## src/rtl/fetch_sequencer.sv

```systemverilog
// Instruction fetch sequencer: assembles 32-bit little-endian words from a byte-wide
// memory with fixed 1-cycle read latency, presents them over a valid/ready handshake,
// and supports redirects with alignment/range checking that traps into a terminal FAULT.
module fetch_sequencer #(
  parameter logic [31:0] RESET_PC  = 32'h0,
  parameter int unsigned MEM_BYTES = 32
) (
  input  logic        clk,
  input  logic        rst,
  input  logic        start,
  input  logic        redirect_valid,
  input  logic [31:0] redirect_pc,
  output logic [31:0] mem_addr,
  input  logic [7:0]  mem_rdata,
  output logic        inst_valid,
  input  logic        inst_ready,
  output logic [31:0] inst_data,
  output logic [31:0] inst_pc,
  output logic        busy,
  output logic        fault
);

  localparam logic [31:0] MemBytesW = 32'(MEM_BYTES);

  typedef enum logic [1:0] {
    StIdle,
    StFetch,
    StHold,
    StFault
  } state_e;

  state_e      state;
  logic [31:0] pc;
  logic [2:0]  cnt;
  logic [31:0] addr_hold;

  logic [31:0] pc_seq;
  logic [31:0] addr_off;
  logic [31:0] addr_live;
  logic        redirect_bad;
  logic        can_redirect;

  // Sequential successor wraps back to the reset PC at the end of memory.
  assign pc_seq = ((pc + 32'd4) == MemBytesW) ? RESET_PC : (pc + 32'd4);

  // Misaligned or out-of-range targets trap instead of fetching.
  assign redirect_bad = (redirect_pc[1:0] != 2'b00) || (redirect_pc >= MemBytesW);

  assign can_redirect = (state != StFault) && redirect_valid;

  // Byte offset saturates at 3: cnt=4 only collects the last byte, no new address needed.
  assign addr_off  = (cnt > 3'd3) ? 32'd3 : {29'd0, cnt};
  assign addr_live = pc + addr_off;

  // FAULT freezes the memory address at whatever was presented on entry.
  assign mem_addr = (state == StFault) ? addr_hold : addr_live;

  assign busy  = (state == StFetch) || (state == StHold);
  assign fault = (state == StFault);

  // Track the live address so FAULT can keep presenting its last value.
  always_ff @(posedge clk or posedge rst) begin
    if (rst) begin
      addr_hold <= RESET_PC;
    end else if (state != StFault) begin
      addr_hold <= addr_live;
    end
  end

  // Main fetch FSM: state, PC, byte counter and the registered instruction outputs.
  always_ff @(posedge clk or posedge rst) begin
    if (rst) begin
      state      <= StIdle;
      pc         <= RESET_PC;
      cnt        <= 3'd0;
      inst_valid <= 1'b0;
      inst_data  <= 32'h0;
      inst_pc    <= RESET_PC;
    end else if (can_redirect) begin
      // Redirect wins over everything; any in-flight or presented word is dropped
      // (a same-cycle handshake in HOLD still counts as consumed by the consumer).
      inst_valid <= 1'b0;
      cnt        <= 3'd0;
      if (redirect_bad) begin
        state <= StFault;
      end else begin
        pc    <= redirect_pc;
        state <= StFetch;
      end
    end else begin
      unique case (state)
        StIdle: begin
          if (start) begin
            cnt   <= 3'd0;
            state <= StFetch;
          end
        end
        StFetch: begin
          // Data returning now belongs to the address presented at cnt-1.
          unique case (cnt)
            3'd1:    inst_data[7:0]   <= mem_rdata;
            3'd2:    inst_data[15:8]  <= mem_rdata;
            3'd3:    inst_data[23:16] <= mem_rdata;
            3'd4:    inst_data[31:24] <= mem_rdata;
            default: ;
          endcase
          if (cnt == 3'd4) begin
            inst_valid <= 1'b1;
            inst_pc    <= pc;
            state      <= StHold;
          end else begin
            cnt <= cnt + 3'd1;
          end
        end
        StHold: begin
          if (inst_ready) begin
            inst_valid <= 1'b0;
            pc         <= pc_seq;
            cnt        <= 3'd0;
            state      <= StFetch;
          end
        end
        StFault: ;
        default: state <= StFault;
      endcase
    end
  end

  // Sanity properties on internal consistency.
  a_cnt_range : assert property (@(posedge clk) disable iff (rst) cnt <= 3'd4);
  a_valid_hold : assert property (@(posedge clk) disable iff (rst)
    inst_valid == (state == StHold));
  a_hold_stable : assert property (@(posedge clk) disable iff (rst)
    (state == StHold && !inst_ready && !redirect_valid)
      |=> ($stable(inst_data) && $stable(inst_pc)));
  a_fault_sticky : assert property (@(posedge clk) disable iff (rst)
    (state == StFault) |=> (state == StFault));

endmodule

```

## config.mk

```make
export PLATFORM = asap7
export DESIGN_NAME = fetch_sequencer
export DESIGN_NICKNAME = d
export VERILOG_FILES = /design/src/rtl/fetch_sequencer.sv
export SDC_FILE = /design/constraint.sdc
export NUM_CORES = 1
export LEC_CHECK = 0
export ABC_AREA = 1
export BUFFER_PORTS_ARGS = -buffer_cell BUFx2_ASAP7_75t_R
export CORE_UTILIZATION = 48
export CORNER = WC
export CTS_CLUSTER_SIZE = 10
export DETAILED_ROUTE_END_ITERATION = 10
export MAX_ROUTING_LAYER = M5
export PLACE_DENSITY = 0.71
export RECOVER_POWER = 100
export SYNTH_ARGS = -nofsm -noshare
export SYNTH_HDL_FRONTEND = slang
export SYNTH_SLANG_ARGS = --single-unit
```

## constraint.sdc

```tcl
# times in ps, capacitances in fF
create_clock -name clk -period 1480 [get_ports clk]
set_clock_uncertainty 10 [all_clocks]
set_input_delay 444 -clock clk [delete_from_list [all_inputs] [get_ports clk]]
set_output_delay 444 -clock clk [all_outputs]
set_load 5 [all_outputs]
```

; Yosys cells after proc, flatten, opt, wreduce, memory -nomap -nowiden
; Cells that the tools add are included.
[classes]
add_sub_neg = 3
n_lt_le_gt_ge = 2
eq_ne = 14
muxes = 22
bitwise = 1
n_reduce_logical = 17
[op_table]
columns = op, count
row1 = two-way mux 32 bit, 6
row2 = adder 32 x 3 -> 32 bit, 1
row3 = "adder 32 x 3 -> 32 bit, second input constant", 1
row4 = "== test 32 x 6 -> 1 bit, second input constant", 1
row5 = ">= comparator 32 x 6 -> 1 bit, second input constant", 1
row6 = AND reduction 3 bit, 6
row7 = two-way mux 3 bit, 5
row8 = two-way mux 2 bit, 5
row9 = "inequality test 3 bit, second input constant", 3
row10 = case mux 3 bit (3 select lines), 1
row11 = AND reduction 4 bit, 2
row12 = "== test 3 x 2 -> 1 bit, second input constant", 2
row13 = case mux 2 bit (3 select lines), 1
row14 = nonzero test 2 bit, 3
row15 = "== test 2 bit, second input constant", 2
row16 = "inequality test 2 bit, second input constant", 2
row17 = nonzero test 4 bit, 1
row18 = "adder 3 x 1 -> 3 bit, second input constant", 1
row19 = "== test 3 x 1 -> 1 bit, second input constant", 1
row20 = "== test 3 bit, second input constant", 1
row21 = "greater-than comparator 3 x 2 -> 1 bit, second input constant", 1
row22 = two-way mux 1 bit, 3
row23 = "inequality test 3 x 2 -> 1 bit, second input constant", 1
row24 = nonzero test 3 bit, 1
row25 = 6 further kinds, 7
[word_totals]
register_bits = 134
input_bits = 45
output_inout_bits = 99
word_cells = 69

; Longest topological paths before layout
; Gate-level depths: netlist (run 1).
[depth]
depth_word = 6
depth_mapped = 13
mapped_depth_nobuf = 12

; Least setup slack after synthesis (run 1)
; OpenSTA, ideal clock, no wires.
[synth_path]
kind = reg-to-output
startpoint = register cnt[0]
endpoint = output mem_addr[23]
arrival_ps = 509.9
t_required_ps = 1026.0
setup_slack_ps = 516.1
stages_incl_launch_ff = 10
path_buffers = 0
cell_sequence = DFFASRHQNx1 > AND2x2 > NOR2x1 > INVx1 > FAx1 > INVx1 > NOR2x1 > AND3x1 > XOR2x2 > AO21x1
[synth_between]
elab_chain_len = 4
[synth_lines]
columns = element, line
row1 = from (decl), 34  ; logic [2:0] cnt;
row2 = from (signal assigned), 112  ; cnt <= cnt + 3'd1;
row3 = greater-than comparator 3 x 2 -> 1 bit, 52  ; assign addr_off = (cnt > 3'd3) ? 32'd3 : {29'd0, cnt};
row4 = two-way mux 3 bit *, 52
row5 = adder 32 x 3 -> 32 bit *, 53  ; assign addr_live = pc + addr_off;
row6 = two-way mux 32 bit *, 56  ; assign mem_addr = (state == StFault) ? addr_hold : addr_live;
row7 = to (decl), 13  ; output logic [31:0] mem_addr,
; Mark *: on every way between the ends. The rest lies on a longest branch, timed or not.

; Final worst setup path (run 1)
; Ends and elaborated chain as after synthesis.

==> results of run 1 <==
worst max-delay path: cells and delay by family, from the launching register on:
| kind | cells | cell delay [ps] |
|---|---|---|
| xor gates and xnor gates | 1 | 44 |
| buffers and inverters | 4 | 294 |
| and+or+nand+nor | 4 | 198 |
| adders and majority gates | 1 | 31 |
| AOI/OAI and AO/OA | 1 | 36 |
| DFF | 1 | 121 |
how the worst max path moves through the flow:
stage | startpoint | endpoint | slack (ps) | cells after the start
after floorplan | rst | addr_hold[0] | 388 | 1
after global placement | cnt[0] | mem_addr[23] | 316 | 11
after detailed placement | cnt[0] | mem_addr[23] | 309 | 11
after CTS | cnt[0] | mem_addr[23] | 169 | 11
after global routing | cnt[0] | mem_addr[23] | 131 | 11
final | cnt[0] | mem_addr[23] | 168 | 11
cells by family after synthesis:
group,count (synthesis)
DFF,134
buffers and inverters,157
adders and majority gates,1
AOI/OAI and AO/OA,212
and+or+nand+nor,319
xor gates and xnor gates,17
other,1
state kept, by name, indices dropped and copies added, names as in the netlist:
name,count
addr_hold,32
inst_data,32
inst_pc,32
pc,32
cnt,3
state,2
inst_valid,1
layout make-up:
cell class | count | share of cell area
clock buffers | 18 | 0.0262
clock inverters | 14 | 0.0167
inverters | 114 | 0.0370
multi-input cells | 549 | 0.399
flip-flops and latches | 134 | 0.372
well taps | 112 | 0.0239
tie cells | 134 | 0.0429
repair buffers | 155 | 0.0827
placed cells by master, fill, tap and decap left out, types with 6 or more instances in the layout:
| master | n |
|---|---|
| XOR2x2 | 15 |
| DFFASRHQNx1 | 134 |
| NOR2x1 | 115 |
| NOR2x2 | 6 |
| TIEHIx1 | 134 |
| AO21x1 | 103 |
| OR3x1 | 9 |
| OAI21x1 | 50 |
| AND2x2 | 19 |
| OR4x1 | 7 |
| OA21x2 | 23 |
| BUFx2 | 155 |
| OR2x2 | 6 |
| AND3x1 | 44 |
| OAI22x1 | 7 |
| NAND2x1 | 93 |
| INVx1 | 110 |
| NAND2x2 | 6 |
| AOI21x1 | 19 |
| AOI22x1 | 7 |
| BUFx10 | 17 |
layer usage:
layer / share of wire / routed length [um] / global-route usage
M5: 0.030 / 77 / 0.0252
M2: 0.40 / 1040 / 0.258
M6: 0 / 0 / -
M4: 0.093 / 242 / 0.0269
M7: 0 / 0 / -
M3: 0.48 / 1230 / 0.204
power by group through the flow:
stage / Clock, uW / Combinational [uW] / Sequential [uW]
after floorplan: 0 / 209 / 140
after global placement: 0 / 253 / 146
after detailed placement: 0 / 254 / 146
after CTS: 84.6 / 255 / 145
after global routing: 87.5 / 268 / 147
final: 83.8 / 256 / 145
metrics by stage:
step | worst slack [ps] | util | cells | total power, uW | instance area [sq um]
floorplan | 388 | - | 974 | 350 | 119
detailed placement | 309 | 0.564 | 1198 | 401 | 131
CTS | 169 | 0.590 | 1230 | 485 | 137
global placement | 316 | 0.564 | 1198 | 399 | 131
global route | 131 | 0.589 | 1230 | 502 | 137
finish | 168 | 0.589 | 1230 | 485 | 137
==> results.md, run 1 <==
- Post-synth top area share: 0.447
- Filler cells: around 1300
- Clock Latency Late Sink: 126 ps
- CP arrival: approximately 860 ps
- Global placement routability congestion: approximately 0.64
- Iteration-0 DRC Markers: between 100 and 150
- Tcrit/Tclk final: 0.886
- DP HPWL: between 1500 and 2000 um
- Clock share of power: 0.173
- DR DRC count: 0
- Crit path required time: between 1000 and 1500 ps
- Crit-path cells: AND2x2, NOR2x1, INVx1, FAx1, BUFx2, INVx2, NOR2x1, AND3x1, XOR2x2, AO21x1, BUFx2
- Initial core utilization: 0.490
- Compound-Gate Fraction of Synth Area: 0.193
- Most frequent cell after synthesis: DFFASRHQNx1
- Die height: roughly 17 um
- Layout Area Growth over Synthesis: 20.1%
- Fin. max-slew vios: 210
- Row count: between 50 and 60
- Routed WL: between 2000 and 3000 um
- Critical Path Max Stage Delay: between 100 and 150 ps
- Num CTS Buffers: 17
- Max Buffers Root-to-Sink: 2
- Router iterations before antenna repair: 4
- Vias per inst: approximately 6.8
- Startpoint Class: register
- CTS tree: done
- Synth warn: 1
- Layout cell share with drive strength beyond 1: 0.242
- Tmin final: ~1300 ps
- Int Pwr: between 200 and 300 uW
- H-tree depth: 4
- Most common library cells after synthesis: DFFASRHQNx1 (134), NOR2x1 (115), INVx1 (111), AO21x1 (103), NAND2x1 (93)
- Leading area contributor after synthesis: DFFASRHQNx1
- Synthesized area per cell: approximately 0.14 sq um
- Remaining global-route overflow: 0
- Slew HR: -1.50
- Register bit total from synthesis: around 130
- Worst reg2reg endpoint: pc[8]
- Number of distinct library cells after synthesis: 37
- R2R depth: 9
- Fmax: around 760 MHz
- Net switching power: about 230 uW
- First-pass GRT wire length: roughly 4000 um
- Hold path depth: 1
- Failing checks: max-capacitance violations, max-slew violations
- XOR/XNOR Fraction of Synth Area: 0.0241
- Sequential power share: 0.299
- CTS Hold Buffers Added: 0
- Critical R2R Launch: state[1]
- Fin. Hold Viols: 0
- Reg2Reg Setup Slack: roughly 630 ps
- Hold worst-path end: addr_hold[17]
- WHS: 68.5 ps
- Outcome: complete, but fails checks
- Worst-path clk slew: 25 ps
- VDD IR-drop max: roughly 1600 uV
- Worst hold-check path type: reg2reg
- Diode count: 0
- # clock sinks: 134
- Post-route ant nets: 0
- Layout Nets: between 1000 and 1500
- Critical hold path startpoint: addr_hold[17]
- Largest family of logic cells by synthesized area: simple AND/OR/NAND/NOR gates
- Comb pwr share: 0.528
- CP max-delay cell: DFFASRHQNx1
- Post-Syn Area: roughly 110 sq um
- Cell Pwr Density: about 3600 nW/um^2
- Post-synthesis simple-gate area fraction: 0.260
- Sw frac: 0.467
- Final setup viols: 0
- Setup CP Type: reg2out
- Routed vias: between 8000 and 9000
- Max FO, Critical Path: 24
- Post-cts repair resize count: 0
- CP Capture Type: output pin
- Multi-input gate area: between 50 and 60 sq um
- GRT Overall Usage: 0.136
- Largest net degree at the start of global routing: just under 80
- Leak: between 1 and 1.5 uW
- Main synth FF type: DFFASRHQNx1
- Max cap viols: 1
- Vias in the first global route: between 7000 and 8000
- Ys async rst share: 1.00
- WL per Instance: approximately 2.1 um
- Total core area: 232 sq um
- RSZ-0062 raised after global routing: no
- Syn Inst Count: approximately 840
- IO Count: 144
- Root cell of the clock tree: BUFx4
- Worst Max-Slew Pin Slew: 799 ps
- Die ar.: between 300 and 400 sq um
- FF+latch area: 50.8 sq um
- Largest cells by area after synthesis: DFFASRHQNx1 (45%), NOR2x1 (8.9%), AO21x1 (7.9%)
- I/O Buffers: ~140
- Setup TNS: 0 ps
- Sequential area share after synthesis: 0.447
- Die width: around 17 um
- Adder-Cell Fraction of Synth Area: 0.00180
- Postcts setup bufs: 0
No activity file was read; power rests on OpenSTA's default activity.
==> run 2: changes to the inputs <==
--- a/config.mk
+++ b/config.mk
@@ -14,6 +14,7 @@
 export MAX_ROUTING_LAYER = M5
 export PLACE_DENSITY = 0.71
 export RECOVER_POWER = 100
+export REMOVE_ABC_BUFFERS = 1
 export SYNTH_ARGS = -nofsm -noshare
 export SYNTH_HDL_FRONTEND = slang
 export SYNTH_SLANG_ARGS = --single-unit
==> run 2 against run 1 <==
  * The flow finishes with violations (max-slew violations)
  * Register-to-register slack improved by 18 ps
  * Sequential cell count did not move
  * First-iteration DRC count grew 2.0%
  * Final area increased by 0.42%
  * Via count down 1.3%
  * Wire length is 1.4% lower
  * Sequential power is essentially flat
  * Non-clock buffer count stayed put
  * Count of clock-buffer cells in the layout did not move
  * Setup slack got worse by 5.1 ps
  * Largest power group unchanged
  * Highest routed layer unchanged
==> results.md, run 2 (synthesized netlist as in run 1, its figures left out) <==
- Outcome: complete, but fails checks
- Failing checks: max-slew violations
- Worst Max-Slew Pin Slew: 638 ps (-161 ps)
- Critical R2R Launch: state[1]
- Commonest non-fill, non-tap cells in the layout: BUFx2 (155), DFFASRHQNx1 (134), TIEHIx1 (134)
- Total core area: 232 sq um (unchanged)
- First-pass GRT wire length: 3990 um (-0.72%)
- Iteration-0 DRC Markers: 152 (+2.0%)
- Reg2Reg Setup Slack: 646 ps (+18 ps)
- IO Count: 144 (unchanged)
- Layout Nets: 1151 (unchanged)
- Fin. Hold Viols: 0 (unchanged)
- Global placement routability congestion: 0.632 (-1.7%)
- Die height: 17.4 um (unchanged)
- DP HPWL: 1780 um (-3.4%)
- Leak: 1.30 uW (+0.28%)
- Tcrit/Tclk final: 0.890 (+0.00342)
- Hold path depth: 1 (unchanged)
- Setup CP Type: reg2out
- Post-route ant nets: 0 (unchanged)
- Worst reg2reg endpoint: pc[16]
- Sw frac: 0.467 (about the same)
- Max Buffers Root-to-Sink: 2 (unchanged)
- Fmax: 759 MHz (-0.38%)
- VDD IR-drop max: 1420 uV (-9.4%)
- Fin cells: 1230 (unchanged)
- Tmin final: 1317 ps (+5.06 ps)
- Worst-path clk slew: 25 ps (about the same)
- Overall Power: 486 uW (+0.22%)
- Critical hold path startpoint: addr_hold[17]
- Layout Area Growth over Synthesis: 20.6%
- CP arrival: 863 ps (+5 ps)
- Post-route cell area: 137 sq um (+0.42%)
- GRT Overall Usage: 0.135 (-0.00165)
- Net switching power: 227 uW (+0.20%)
- Post-cts repair resize count: 0 (unchanged)
- DR DRC count: 0 (unchanged)
- Num CTS Buffers: 17 (unchanged)
- Root cell of the clock tree: BUFx4
- H-tree depth: 4 (unchanged)
- WL per Instance: 2.08 um (-1.4%)
- Crit path required time: 1026 ps (about the same)
- Worst hold-check path type: reg2reg
- Hold worst-path end: addr_hold[17]
- Die width: 17.4 um (unchanged)
- Vias in the first global route: 7566 (-1.0%)
- Comb pwr share: 0.524 (-0.004)
- Cell Pwr Density: 3550 nW/um^2 (-0.19%)
- CP Capture Type: output pin
- Row count: 56 (unchanged)
- Initial core utilization: 0.490 (unchanged)
- CTS tree: done
- Setup TNS: 0 ps (unchanged)
- Area after DPL: 131 sq um (about the same)
- Sequential power share: 0.299 (about the same)
- Commonest non-fill, non-tap cell in the layout: BUFx2
- Postcts setup bufs: 0 (unchanged)
- RSZ-0062 raised after global routing: no
- Fin. max-slew vios: 178 (-15%)
- Final setup viols: 0 (unchanged)
- I/O Buffers: 143 (unchanged)
- Clock share of power: 0.177 (+0.004)
- Inst Count DP: 1198 (unchanged)
- Slew HR: -0.993 (+0.505)
- R2R depth: 9 (unchanged)
- Max FO, Critical Path: 24 (unchanged)
- Startpoint Class: register
- CTS Hold Buffers Added: 0 (unchanged)
- Int Pwr: 258 uW (+0.24%)
- Layout cell share with drive strength beyond 1: 0.242 (unchanged)
- Router iterations before antenna repair: 4 (unchanged)
- Largest net degree at the start of global routing: 91 (+15%)
- Routed WL: 2560 um (-1.4%)
- Vias per inst: 6.68 (-1.3%)
- Crit path launch: cnt[0]
- Max cap viols: 0 (-1)
- Clock Latency Late Sink: 125 ps (about the same)
- Remaining global-route overflow: 0 (unchanged)
- # clock sinks: 134 (unchanged)
- Diode count: 0 (unchanged)
- Die ar.: 302 sq um (unchanged)
- Routed vias: 8220 (-1.3%)
run 2: cell count changes in the layout (fill, tap and decap cells not counted), sizes merged:
cell,before,now
CKINVDC,4,6
INV,124,122
run 2: power groups by stage:
stage	combinational, uW	clock [uW]	sequential, uW
detailed placement	253	0	146
global placement	251	0	146
CTS	254	86.4	145
finish	255	85.9	145
global route	267	89.5	147
floorplan	203	0	143
run 2: routing by layer:
metal	track usage	routed length [um]	share of wire
M7	-	0	0
M6	-	0	0
M5	0.0231	57	0.022
M4	0.0265	248	0.097
M3	0.199	1210	0.47
M2	0.259	1040	0.41
run 2: metrics by stage:
stage,worst slack [ps],hold slack [ps],utilization
4_1_cts,166,67.9,0.592
3_5_place_dp,303,68.0,0.564
3_3_place_gp,310,67.4,0.564
5_1_grt,130,70.2,0.591
6_report,163,66.9,0.591
2_1_floorplan,156,71.6,-
run 2: area by class of cell:
cell class / count / area [sq um]
clock buffer: 18 / 3.57
clock inverter: 14 / 2.84
fill: 1333 / 94.8
inverter: 114 / 5.06
multi-input combinational: 549 / 54.4
sequential: 134 / 50.8
tap: 112 / 3.27
tie: 134 / 5.86
timing repair buffer: 155 / 11.3
run 2: worst max path at each step:
| stage | end | slack [ps] |
|---|---|---|
| 6_report | mem_addr[23] | 163 |
| 5_1_grt | mem_addr[23] | 130 |
| 4_1_cts | mem_addr[23] | 166 |
| 3_5_place_dp | mem_addr[23] | 303 |
| 3_3_place_gp | mem_addr[23] | 310 |
| 2_1_floorplan | mem_addr[23] | 156 |
run 2: critical path, stage by stage, from the launching register on:
cell,delay [ps]
DFFASRHQNx1,121
AND2x2,54
NOR2x1,19
INVx1,22
FAx1,31
BUFx2,106
INVx2,116
NOR2x1,73
AND3x1,61
XOR2x2,44
AO21x1,36
BUFx2,48
==> run 3: changes to the inputs <==
==> constraint.sdc (replaced) <==
# times in ps, capacitances in fF
create_clock -name clk -period 1340 [get_ports clk]
set_clock_uncertainty 10 [all_clocks]
set_input_delay 402 -clock clk [delete_from_list [all_inputs] [get_ports clk]]
set_output_delay 402 -clock clk [all_outputs]
set_load 5 [all_outputs]
==> run 3 against run 2 <==
  * Total power up 10%
  * Critical path type unchanged
  * Sequential cell count is the same
  * First-iteration DRC count decreased by 12%
  * Setup slack worse by 38 ps
  * Count of clock-buffer cells in the layout fell by 1
  * The flow still finishes with violations (max-slew violations)
  * Via count increased by 0.47%
  * Largest power group unchanged
  * Final area up 0.30%
==> results.md, run 3 (synthesized netlist as in run 1, its figures left out) <==
- Commonest non-fill, non-tap cells in the layout: BUFx2 (156), DFFASRHQNx1 (134), TIEHIx1 (134)
- Commonest non-fill, non-tap cell in the layout: BUFx2
- Tcrit/Tclk final: 0.906
- Filler cells: 1289 (-3.3%)
- Num CTS Buffers: 17 (unchanged)
- Outcome: complete, but fails checks
- Vias per inst: 6.71 (+0.39%)
- DR DRC count: 0 (unchanged)
- Fin. Hold Viols: 0 (unchanged)
- Sequential power share: 0.298 (about the same)
- CTS tree: done
- Fmax: ~820 MHz
- Place WS: 341 ps (+38.2 ps)
- Routed WL: 2510 um (-1.9%)
- DP HPWL: 1810 um (+1.6%)
- Reg2Reg Setup Slack: 496 ps (-150 ps)
- Wl on M2: 1010 um (-2.5%)
- Max cap viols: 0 (unchanged)
- Routed vias: 8259 (+0.47%)
- Layout Nets: 1152 (+0.087%)
- Die ar.: 302 sq um (unchanged)
- Final WS setup: 125 ps (-37.8 ps)
- Worst reg2reg endpoint: pc[8]
- Global placement routability congestion: 0.683 (+8.1%)
- First-pass GRT wire length: 3940 um (-1.1%)
- Post-route cell area: 138 sq um (+0.30%)
- Tmin final: 1215 ps
- CP Capture Type: output pin
- Final setup viols: 0 (unchanged)
- Vias in the first global route: 7516 (-0.66%)
- Setup TNS: 0 ps (unchanged)
- Initial core utilization: 0.490 (unchanged)
- Iteration-0 DRC Markers: 134 (-12%)
- Post-route ant nets: 0 (unchanged)
- Setup CP Type: reg2out
- M4 wire length: 257 um (+3.6%)
- Router iterations before antenna repair: 3 (-1)
- Critical R2R Launch: state[1]
- Comb pwr share: 0.523 (about the same)
- Postcts setup bufs: 0 (unchanged)
- Largest net degree at the start of global routing: 54 (-41%)
- VDD IR-drop max: 1600 uV (+13%)
- Worst Max-Slew Pin Slew: 677 ps (+38.8 ps)
- Die width: 17.4 um (unchanged)
- Remaining global-route overflow: 0 (unchanged)
- Die height: 17.4 um (unchanged)
- WL per Instance: 2.04 um (-2.0%)
- # clock sinks: 134 (unchanged)
- M3 Wirelength: 1170 um (-3.2%)
- Clock share of power: 0.179 (+0.002)
- CP arrival: 803 ps (-60 ps)
- Max FO, Critical Path: 40 (+67%)
- Layout cell share with drive strength beyond 1: 0.241 (-0.00111)
- Worst hold-check path type: reg2reg
- I/O Buffers: 143 (unchanged)
- Clock Latency Late Sink: 127 ps (+2 ps)
- Diode count: 0 (unchanged)
- H-tree depth: 4 (unchanged)
- Total core area: 232 sq um (unchanged)
- Crit path launch: state[1]
- Leak: 1.30 uW (about the same)
- Layout Area Growth over Synthesis: 21.0%
- Crit path required time: 928 ps (-98 ps)
- Sw frac: 0.469 (+0.00231)
- Fin. max-slew vios: 95 (-47%)
- Cell Pwr Density: 3900 nW/um^2 (+10%)
- RSZ-0062 raised after global routing: no
- Root cell of the clock tree: BUFx4
- Row count: 56 (unchanged)
- R2R depth: 9 (unchanged)
- Startpoint Class: register
- CTS Hold Buffers Added: 0 (unchanged)
- Int Pwr: 283 uW (+9.9%)
- Worst-path clk slew: 26 ps (+2 ps)
- Max Buffers Root-to-Sink: 2 (unchanged)
- Failing checks: max-slew violations
- Net switching power: 252 uW (+11%)
- IO Count: 144 (unchanged)
- Crit path to: mem_addr[29]
- Slew HR: -1.11 (-0.121)
- Area after DPL: 131 sq um (about the same)
- GRT Overall Usage: 0.134 (-0.00101)
- Post-cts repair resize count: 0 (unchanged)
run 3: changes by cell type in the layout (fill, tap and decap cells not counted):
cell          previous run  this run
BUFx10                  17        16
BUFx2                  155       156
CKINVDCx5p33             4         2
CKINVDCx6p67             2         5
CKINVDCx8                0         1
INVx4                    3         2
INVx5                    0         1
INVx6                    2         0
INVx8                    2         3
NAND2x1                 93        94
NAND2x2                  6         5
NOR2x1                 115       116
NOR2x2                   6         5
run 3: metrics by stage:
step,instances,hold slack [ps],util,total power (uW)
6_report,1231,68.7,0.593,536
5_1_grt,1231,70.4,0.593,557
4_1_cts,1231,68.7,0.594,537
3_5_place_dp,1199,68.7,0.565,441
3_3_place_gp,1199,67.4,0.565,439
2_1_floorplan,931,71.6,-,381
run 3: power by group through the flow:
stage / Clock, uW / Sequential [uW] / Combinational, uW
3_3_place_gp: 0 / 161 / 278
5_1_grt: 100 / 162 / 294
2_1_floorplan: 0 / 157 / 224
6_report: 95.8 / 160 / 281
4_1_cts: 96.6 / 160 / 281
3_5_place_dp: 0 / 161 / 280
run 3: per-layer routing:
layer / vias up / GRT usage / part of all wire
M7: - / - / 0
M1: 3080 / - / -
M4: 72 / 0.0262 / 0.10
M2: 4575 / 0.257 / 0.40
M3: 532 / 0.197 / 0.47
M6: 0 / - / 0
M5: 0 / 0.0246 / 0.026
run 3: cell type report:
type | count | area [sq um] | area share
multi-input combinational | 549 | 54.3 | 0.395
inverter | 114 | 5.06 | 0.0368
sequential | 134 | 50.8 | 0.369
tap | 112 | 3.27 | 0.0237
clock inverter | 15 | 3.50 | 0.0254
tie | 134 | 5.86 | 0.0426
timing repair buffer | 156 | 11.4 | 0.0827
clock buffer | 17 | 3.37 | 0.0245
run 3: critical path, cell delays in order (launching register included):
cell and delay (ps):
DFFASRHQNx1 123, NOR2x1 40, INVx1 284, OA21x2 108
OA21x2 37, AOI21x1 17, BUFx2 53
run 3: how the worst min path moves through the flow:
stage                              from            end  slack (ps)  cells past startpoint
after floorplan              inst_valid     inst_valid          72                      1
after global routing      addr_hold[24]  addr_hold[24]          70                      1
after detailed placement  addr_hold[19]  addr_hold[19]          69                      1
after global placement    addr_hold[17]  addr_hold[17]          67                      1
final                     addr_hold[24]  addr_hold[24]          69                      1
after CTS                 addr_hold[19]  addr_hold[19]          69                      1
